$ cat src/rtl/vga_timing_gen.sv
// Parametrised VGA raster timing generator: stage-0 counters and pixel request for a
// pixel source, plus a delay line that lines the syncs up with the returned colour.
module vga_timing_gen #(
    parameter int H_RES  = 640,
    parameter int H_FP   = 16,
    parameter int H_PW   = 96,
    parameter int H_BP   = 48,
    parameter int V_RES  = 480,
    parameter int V_FP   = 10,
    parameter int V_PW   = 2,
    parameter int V_BP   = 33,
    parameter bit HS_POL = 1'b0,
    parameter bit VS_POL = 1'b0,
    parameter int CW     = 3,
    parameter int PIPE   = 0,
    parameter int CNT_W  = 12
) (
    input  logic             clk,
    input  logic             rst,
    input  logic             ce,
    input  logic             en,
    output logic [CNT_W-1:0] px_x,
    output logic [CNT_W-1:0] px_y,
    output logic             px_req,
    input  logic [CW-1:0]    px_r,
    input  logic [CW-1:0]    px_g,
    input  logic [CW-1:0]    px_b,
    output logic             hs,
    output logic             vs,
    output logic             de,
    output logic [CW-1:0]    red,
    output logic [CW-1:0]    green,
    output logic [CW-1:0]    blue,
    output logic             sof,
    output logic             eof
);

    localparam int H_TOT = H_RES + H_FP + H_PW + H_BP;
    localparam int V_TOT = V_RES + V_FP + V_PW + V_BP;

    localparam logic [CNT_W-1:0] H_LAST   = CNT_W'(H_TOT - 1);
    localparam logic [CNT_W-1:0] V_LAST   = CNT_W'(V_TOT - 1);
    localparam logic [CNT_W-1:0] H_ACT    = CNT_W'(H_RES);
    localparam logic [CNT_W-1:0] V_ACT    = CNT_W'(V_RES);
    localparam logic [CNT_W-1:0] HS_START = CNT_W'(H_RES + H_FP);
    localparam logic [CNT_W-1:0] HS_END   = CNT_W'(H_RES + H_FP + H_PW);
    localparam logic [CNT_W-1:0] VS_START = CNT_W'(V_RES + V_FP);
    localparam logic [CNT_W-1:0] VS_END   = CNT_W'(V_RES + V_FP + V_PW);

    // Delay-line entries carry active flags; polarity is applied only at the output.
    typedef struct packed {
        logic hs;
        logic vs;
        logic de;
        logic sof;
    } stage_t;

    logic [CNT_W-1:0] h_cnt_q, h_cnt_d;
    logic [CNT_W-1:0] v_cnt_q, v_cnt_d;
    stage_t           stage0;
    stage_t           stage_last;

    logic             hs_q, hs_d;
    logic             vs_q, vs_d;
    logic             de_q, de_d;
    logic [CW-1:0]    red_q, red_d;
    logic [CW-1:0]    green_q, green_d;
    logic [CW-1:0]    blue_q, blue_d;
    logic             sof_q, sof_d;

    // en=0 parks the raster at (0,0) on every clk, independent of ce.
    always_comb begin
        h_cnt_d = h_cnt_q;
        v_cnt_d = v_cnt_q;
        if (!en) begin
            h_cnt_d = '0;
            v_cnt_d = '0;
        end else if (ce) begin
            if (h_cnt_q == H_LAST) begin
                h_cnt_d = '0;
                v_cnt_d = (v_cnt_q == V_LAST) ? '0 : v_cnt_q + 1'b1;
            end else begin
                h_cnt_d = h_cnt_q + 1'b1;
            end
        end
    end

    always_ff @(posedge clk or posedge rst) begin
        if (rst) begin
            h_cnt_q <= '0;
            v_cnt_q <= '0;
        end else begin
            h_cnt_q <= h_cnt_d;
            v_cnt_q <= v_cnt_d;
        end
    end

    always_comb begin
        stage0     = '0;
        stage0.de  = en && (h_cnt_q < H_ACT) && (v_cnt_q < V_ACT);
        stage0.hs  = en && (h_cnt_q >= HS_START) && (h_cnt_q < HS_END);
        stage0.vs  = en && (v_cnt_q >= VS_START) && (v_cnt_q < VS_END);
        stage0.sof = stage0.de && (h_cnt_q == '0) && (v_cnt_q == '0);
    end

    assign px_x   = h_cnt_q;
    assign px_y   = v_cnt_q;
    assign px_req = stage0.de;
    assign eof    = en && ce && (h_cnt_q == H_LAST) && (v_cnt_q == V_LAST);

    generate
        if (PIPE == 0) begin : g_nopipe
            assign stage_last = stage0;
        end else begin : g_pipe
            stage_t [PIPE-1:0] dly_q, dly_d;

            always_comb begin
                dly_d = dly_q;
                if (ce) begin
                    dly_d[0] = stage0;
                    for (int i = 1; i < PIPE; i++) begin
                        dly_d[i] = dly_q[i-1];
                    end
                end
            end

            always_ff @(posedge clk or posedge rst) begin
                if (rst) begin
                    dly_q <= '0;
                end else begin
                    dly_q <= dly_d;
                end
            end

            assign stage_last = dly_q[PIPE-1];
        end
    endgenerate

    // sof is re-evaluated every clk so it stays a single-clk pulse when ce is sparse.
    always_comb begin
        hs_d    = hs_q;
        vs_d    = vs_q;
        de_d    = de_q;
        red_d   = red_q;
        green_d = green_q;
        blue_d  = blue_q;
        sof_d   = 1'b0;
        if (ce) begin
            hs_d    = stage_last.hs ? HS_POL : ~HS_POL;
            vs_d    = stage_last.vs ? VS_POL : ~VS_POL;
            de_d    = stage_last.de;
            red_d   = stage_last.de ? px_r : '0;
            green_d = stage_last.de ? px_g : '0;
            blue_d  = stage_last.de ? px_b : '0;
            sof_d   = stage_last.sof;
        end
    end

    always_ff @(posedge clk or posedge rst) begin
        if (rst) begin
            hs_q    <= ~HS_POL;
            vs_q    <= ~VS_POL;
            de_q    <= 1'b0;
            red_q   <= '0;
            green_q <= '0;
            blue_q  <= '0;
            sof_q   <= 1'b0;
        end else begin
            hs_q    <= hs_d;
            vs_q    <= vs_d;
            de_q    <= de_d;
            red_q   <= red_d;
            green_q <= green_d;
            blue_q  <= blue_d;
            sof_q   <= sof_d;
        end
    end

    assign hs    = hs_q;
    assign vs    = vs_q;
    assign de    = de_q;
    assign red   = red_q;
    assign green = green_q;
    assign blue  = blue_q;
    assign sof   = sof_q;

endmodule

$ cat config.mk
export PLATFORM = asap7
export DESIGN_NAME = vga_timing_gen
export DESIGN_NICKNAME = d
export VERILOG_FILES = /design/src/rtl/vga_timing_gen.sv
export SDC_FILE = /design/constraint.sdc
export NUM_CORES = 1
export LEC_CHECK = 0
export BUFFER_PORTS_ARGS = -buffer_cell BUFx2_ASAP7_75t_R
export CAP_MARGIN = 25
export CORE_MARGIN = 1.5
export CORE_UTILIZATION = 40
export CORNER = BC
export DETAILED_ROUTE_END_ITERATION = 10
export PLACE_DENSITY = 0.7
export SYNTH_ARGS = -nofsm -noshare
export SYNTH_HDL_FRONTEND = slang
export SYNTH_SLANG_ARGS = --single-unit
$ cat constraint.sdc
# times in ps, capacitances in fF
create_clock -name clk -period 350 [get_ports clk]
set_clock_uncertainty 15 [all_clocks]
set_input_delay 70 -clock clk [delete_from_list [all_inputs] [get_ports clk]]
set_output_delay 70 -clock clk [all_outputs]
set_load 3 [all_outputs]
; After elaboration in Yosys (flattened, before gate mapping)
; Cells that the tools add are included.
[totals]
regBits = 37
latchBits = 0
ramBits = 0
rom_bits = 0
input_bits = 13
word_cells = 48
mem_count = 0
[classes]
add_sub_neg = 2
multipliers = 0
div = 0
n_lt_le_gt_ge = 6
n_eq_ne = 4
shift = 0
n_mux = 13
n_bitwise = 0
n_reduce_logical = 14
[op_table]
columns = op, n
row1 = 12-bit two-way mux, 7
row2 = 12-bit by 1-bit adder with 12-bit output (second input constant), 2
row3 = 12-bit by 10-bit equality test with 1-bit output (second input constant), 2
row4 = 12-bit zero test, 2
row5 = 12-bit by 10-bit < comparator with 1-bit output (second input constant), 2
row6 = 12-bit by 9-bit < comparator with 1-bit output (second input constant), 2
row7 = 12-bit by 10-bit >= comparator with 1-bit output (second input constant), 1
row8 = 12-bit by 9-bit >= comparator with 1-bit output (second input constant), 1
row9 = 1-bit logical AND, 11
row10 = 3-bit two-way mux, 3
row11 = 1-bit two-way mux, 3
row12 = 2-bit by 1-bit != test with 1-bit output (second input constant), 1
row13 = 2-bit != test (second input constant), 1
row14 = 2-bit AND reduction, 1

; Longest topological paths before layout
; Gate-level depths: netlist (run 1).
[depth]
ltp_word = 6
ltp_mapped = 7
mapped_depth_nobuf = 5

; Worst setup path before layout (run 1)
; OpenSTA, ideal clock, no wires.
[synth_path]
kind = register to output
startpoint = reg h_cnt_q[0] (netlist: px_x[0])
endpoint = out eof
arrival_ps = 169.1
required_ps = 265.0
path_slack_ps = 95.9
stages_incl_launch_ff = 6
path_buffers = 1
cell_sequence = DFFASRHQNx1 -> INVx2 -> AND5x1 -> AND4x1 -> BUFx3 -> AND2x2
[synth_via]
elab_chain_cells = 3
[synth_rtl]
columns = item, line
row1 = from (decl), 58  ; logic [CNT_W-1:0] h_cnt_q, h_cnt_d;
row2 = from (signal assigned), 93  ; h_cnt_q <= h_cnt_d;
row3 = 12-bit by 10-bit equality test with 1-bit output, 109  ; assign eof = en && ce && (h_cnt_q == H_LAST) && (v_cnt_q == V_LAST);
row4 = 1-bit logical AND (2 in a row), 109
row5 = to (decl), 35  ; output logic eof
; Every way passes these cells.

; Worst setup path in the final report (run 1)
[layout_path]
startpoint = reg h_cnt_q[2] (netlist: px_x[2])
endpoint = out eof
; Same word-level chain as after synthesis.

==> results of run 1 <==
==> cells by family after synthesis <==
kind of cell	after synthesis	synth area share [%]
xor gates and xnor gates	9	4.91
buffers and inverters	50	8.16
and+or+nand+nor	79	25.7
AOI/OAI and AO/OA	37	13.9
DFF	37	47.3
other	1	0.147
==> metrics by stage <==
stage	instances	area (µm²)
after detailed placement	358	36.5
after global routing	365	37.1
after global placement	358	36.5
after CTS	365	37.1
final	365	37.1
after floorplan	249	31.2
==> path summary, 6_finish.rpt <==
| kind | to | slack (ps) | depth (start not counted) |
|---|---|---|---|
| max in group asynchronous | px_x[5] | 198 | 3 |
| max reg2reg | px_y[9] | 109 | 5 |
| min | hs | 24 | 1 |
| max | eof | 28 | 5 |
| min reg2reg | hs | 24 | 1 |
| min in group asynchronous | blue[0] | 52 | 2 |
==> final cells by class <==
class | count | share of cell area [%]
flip-flops and latches | 37 | 37.8
clock buffers | 7 | 1.65
well taps | 62 | 4.88
multi-input cells | 125 | 35.5
repair buffers | 53 | 10.5
tie cells | 37 | 4.36
inverters | 44 | 5.23
==> where the power goes <==
group	leakage, nW	total [mW]	switching [mW]	internal, mW
logic	13.5	0.0421	0.0249	0.0172
clock network	0.413	0.0843	0.0486	0.0357
registers	3.86	0.107	0.00366	0.103
total	17.8	0.234	0.0771	0.156
==> registers in the layout, indices dropped and copies added, names as in the netlist <==
register,cells
blue,3
de,1
green,3
hs,1
px_x,12
px_y,12
red,3
sof,1
vs,1
==> cells in the final DEF, fill, tap and decap left out, drive strengths merged <==
cell type and n:
OR4 3, AND5 4, BUF 60, TIEHI 37
OR3 9, AND2 14, OR5 5, XNOR2 9
DFFASRHQN 37, OA211 1, NAND2 4, AOI21 4
OAI21 4, INV 44, AO32 1, OR2 3
AOI22 1, AO22 10, NOR3 1, AND3 16
OA21 5, AO21 11, AND4 12, NOR2 8
==> metal layers <==
metal,vias up,wire [µm],global-route usage [%]
M7,-,0,0
M6,0,0,0
M5,0,27,2.09
M4,31,71,1.91
M3,165,304,11.5
M2,1254,229,12.7
M1,862,-,-
==> critical path: cells and delay by family, from the launching register on <==
| family | cells | cell delay, ps |
|---|---|---|
| DFF | 1 | 61 |
| and+or+nand+nor | 4 | 120 |
| buffers and inverters | 1 | 16 |
==> impl_metrics.tcl, run 1 <==
set metrics [dict create \
    cts_resized 0 \
    wl_um 632 \
    crit_required_ps 265 \
    ant_nets 0 \
    ctsHoldBuffers 0 \
    dp_hpwl_um 500 \
    synthArstFlopShare_pct 100 \
    die_h_um 11.6 \
    syn_avg_cell_area_um2 0.139 \
    yosysMostFrequentCell "INVx1" \
    r2r-start "px_x[4]" \
    netlist_area_um2 29.7 \
    synth.top_cell.area_share_pct 47.3 \
    rsz0062_at_grt "no" \
    grt-ovfl-total 0 \
    report.final.slew_viol_count 0 \
    cts_tree "done" \
    cts_max_level 2 \
    final_nets 316 \
    yosysTopAreaCell "DFFASRHQNx1" \
    whs_ps 24.1 \
    grt_pass1_vias 2075 \
    cp_data_arrival_time_ps 237 \
    ios 52 \
    max-slew-margin-rel_pct 51.2 \
    cts_sinks 37 \
    cts.reportedPaths.clkPinSlew_ps 22 \
    grt_max_degree 26 \
    power_mw 0.234 \
    slowest_stage "DFFASRHQNx1" \
    max_freq_mhz 3110 \
    ff_latch_area_um2 14.0 \
    n_antenna_cell 0 \
    portBuffers 51 \
    setup_slack_ps 28.1 \
    grt_pass1_wl_um 1010 \
    crit_path_max_fanout 9 \
    worstMarginPinSlew_ps 156 \
    hold_viol_final 0 \
    crit_path_max_incr_delay_ps 61 \
    die_area_um2 135 \
    synth_sequential_area_ratio_pct 47.3 \
    crit_chain "NOR2x1 > AND5x1 > AND4x1 > AND2x2 > BUFx2" \
    numCtsBuffers 5 \
    p_leak_nw 17.8 \
    fin_tns_setup_ps 0 \
    synthCells 213 \
    grt_usage_pct 5.78 \
    synth_ff_type "DFFASRHQNx1" \
    cts-root-buf "BUFx2" \
    ctsLongestPathBuffers 2 \
    setup_viol 0 \
    postCtsSetupBuffers 0 \
    outcome "completed" \
    drt_pass1_iterations 3 \
    drt-vias-per-instance 6.33 \
    post-place-ws_ps 54.5 \
    min_period_ps 322 \
    syn_to_final_growth_pct 25.0 \
    synth-seq-cells 37 \
    dieWidth_um 11.6 \
    ys_types 32 \
    drc 0 \
    wl_per_cell_um 1.73 \
    n_fill_cell 415 \
    hold_start "hs" \
    ys_warn_count 1 \
    first_iter_violations 57 \
    synth_common_cells "43 x INVx1, 37 x DFFASRHQNx1, 16 x AND3x1" \
    final_core_util_pct 51.6 \
    gp_congestion 0.537 \
    core_um2 71.9 \
    vias 2312 \
    rows 31 \
    hp-class "reg -> reg" \
    pwr_density_cell_nw_per_um2 6300 \
    start_util_pct 41.3 \
    start_kind "flip-flop" \
    clk_latency_ps 38 \
    path_class "reg -> out" \
    ir_drop_v 0.00184 \
    drive_above_1_share_pct 32.0 \
    multiInputGateArea_um2 13.2 \
    synth_area_leaders "DFFASRHQNx1 47%, INVx1 6.3%, AND3x1 4.7%" \
    fin_crit_sh_pct 92.0 \
    maxCapViolations 0 \
    endpoint_kind "output port" \
    cp-startpoint "px_x[2]" \
]
Power figures use the tool's default switching activity.
==> run 2: changes to the inputs <==
--- a/config.mk
+++ b/config.mk
@@ -12,6 +12,7 @@
 export CORNER = BC
 export DETAILED_ROUTE_END_ITERATION = 10
 export PLACE_DENSITY = 0.7
+export RECOVER_POWER = 100
 export SYNTH_ARGS = -nofsm -noshare
 export SYNTH_HDL_FRONTEND = slang
 export SYNTH_SLANG_ARGS = --single-unit
==> impl_metrics.tcl, run 2 (same netlist as run 1, synthesis figures left out) <==
set metrics [dict create \
    dp_hpwl_um 500 \
    r2r-end "px_y[9]" \
    drive_above_1_share_pct 31.7 \
    pwr_density_cell_nw_per_um2 6300 \
    wl_per_cell_um 1.73 \
    final_core_util_pct 51.5 \
    drt-vias-per-instance 6.33 \
    grt_pass1_vias 2075 \
    dieWidth_um 11.6 \
    fin_tns_setup_ps 0 \
    drc 0 \
    clk_latency_ps 38 \
    gp_congestion 0.537 \
    cts_resized 0 \
    ctsHoldBuffers 0 \
    start_kind "flip-flop" \
    first_iter_violations 57 \
    max_freq_mhz 3090 \
    final_nets 316 \
    die_h_um 11.6 \
    rrSetupSlack_ps 109 \
    crit_path_max_fanout 9 \
    ios 52 \
    vias 2311 \
    numCtsBuffers 5 \
    postCtsSetupBuffers 0 \
    worstMarginPinSlew_ps 155 \
    ir_drop_v 0.00184 \
    final_cell_mix "59 x BUFx2, 44 x INVx1, 37 x DFFASRHQNx1, 37 x TIEHIx1, 16 x AND3x1" \
    portBuffers 51 \
    fin_crit_sh_pct 92.4 \
    r2r-start "px_x[4]" \
    outcome "completed" \
    cts.reportedPaths.clkPinSlew_ps 22 \
    crit_required_ps 265 \
    cts_max_level 2 \
    n_antenna_cell 0 \
    ff2ff_path_depth 5 \
    grt_pass1_wl_um 1010 \
    cts_tree "done" \
    path_class "reg -> out" \
    final_common_cell "BUFx2" \
    rows 31 \
    placed_area_um2 36.5 \
    finalInstanceArea_um2 37.0 \
    report.final.slew_viol_count 0 \
    syn_to_final_growth_pct 24.6 \
    endpoint_kind "output port" \
    setup_viol 0 \
    wl_m4_um 71 \
    grt_max_degree 26 \
    die_area_um2 135 \
    hp-class "reg -> reg" \
    start_util_pct 41.3 \
    cp-startpoint "px_x[0]" \
    grt-ovfl-total 0 \
    maxCapViolations 0 \
    hold_viol_final 0 \
    endpoint "eof" \
    grt_usage_pct 5.78 \
    min_period_ps 323 \
    core_um2 71.9 \
    ctsLongestPathBuffers 2 \
    drt_pass1_iterations 3 \
    post-place-ws_ps 54.5 \
    max-slew-margin-rel_pct 51.4 \
    cp_data_arrival_time_ps 238 \
    p_leak_nw 17.6 \
    wl_m3_um 304 \
    n_fill_cell 417 \
    cts_sinks 37 \
    setup_slack_ps 26.8 \
    rsz0062_at_grt "no" \
    cts-root-buf "BUFx2" \
    m2_length_um 229 \
    ant_nets 0 \
    wl_um 632 \
]
[run 2: changes by cell type in the layout (fill, tap and decap cells not counted)]
cell | previous run | this run
BUFx2 | 57 | 59
BUFx3 | 2 | 0
INVx2 | 1 | 0
AND2x2 | 13 | 14
AND2x4 | 1 | 0
INVx1 | 43 | 44
[run 2: per-layer routing]
metal	up-vias	share of wire, %	global-route usage, %
M7	-	0	0
M2	1253	36	12.7
M1	862	-	-
M3	165	48	11.5
M5	0	4.3	2.09
M6	0	0	0
M4	31	11	1.91
[run 2: report_power, final]
group | leakage [nW] | switching (mW) | internal, mW
combinational | 13.3 | 0.0248 | 0.0168
sequential | 3.86 | 0.00355 | 0.103
clock | 0.413 | 0.0486 | 0.0357
[run 2: critical path: stages, from the launching register on]
cell	delay (ps)
DFFASRHQNx1	56
INVx1	20
AND5x1	43
AND4x1	44
AND2x2	19
BUFx2	16
[run 2: how the worst min path moves through the flow]
stage / from / end / slack [ps] / depth (start not counted)
2_1_floorplan: hs / hs / 22 / 1
3_3_place_gp: hs / hs / 24 / 1
3_5_place_dp: hs / hs / 24 / 1
4_1_cts: hs / hs / 24 / 1
5_1_grt: px_b[1] / blue[1] / 24 / 2
6_report: hs / hs / 24 / 1
[run 2: cell type report]
type                       count  area, µm²  share of cell area [%]
tap                           62       1.81                    4.89
multi-input combinational    125       13.1                    35.5
timing repair buffer          53       3.86                    10.4
clock buffer                   7      0.612                    1.66
sequential                    37       14.0                    37.9
inverter                      44       1.92                    5.21
tie                           37       1.62                    4.38
[run 2: per-stage QoR]
step / total power [mW] / hold slack (ps) / std cells
final: 0.233 / 24.1 / 365
after global placement: 0.152 / 23.8 / 358
after CTS: 0.235 / 24.1 / 365
after detailed placement: 0.153 / 24.1 / 358
after global routing: 0.242 / 23.9 / 365
after floorplan: 0.140 / 22.3 / 249
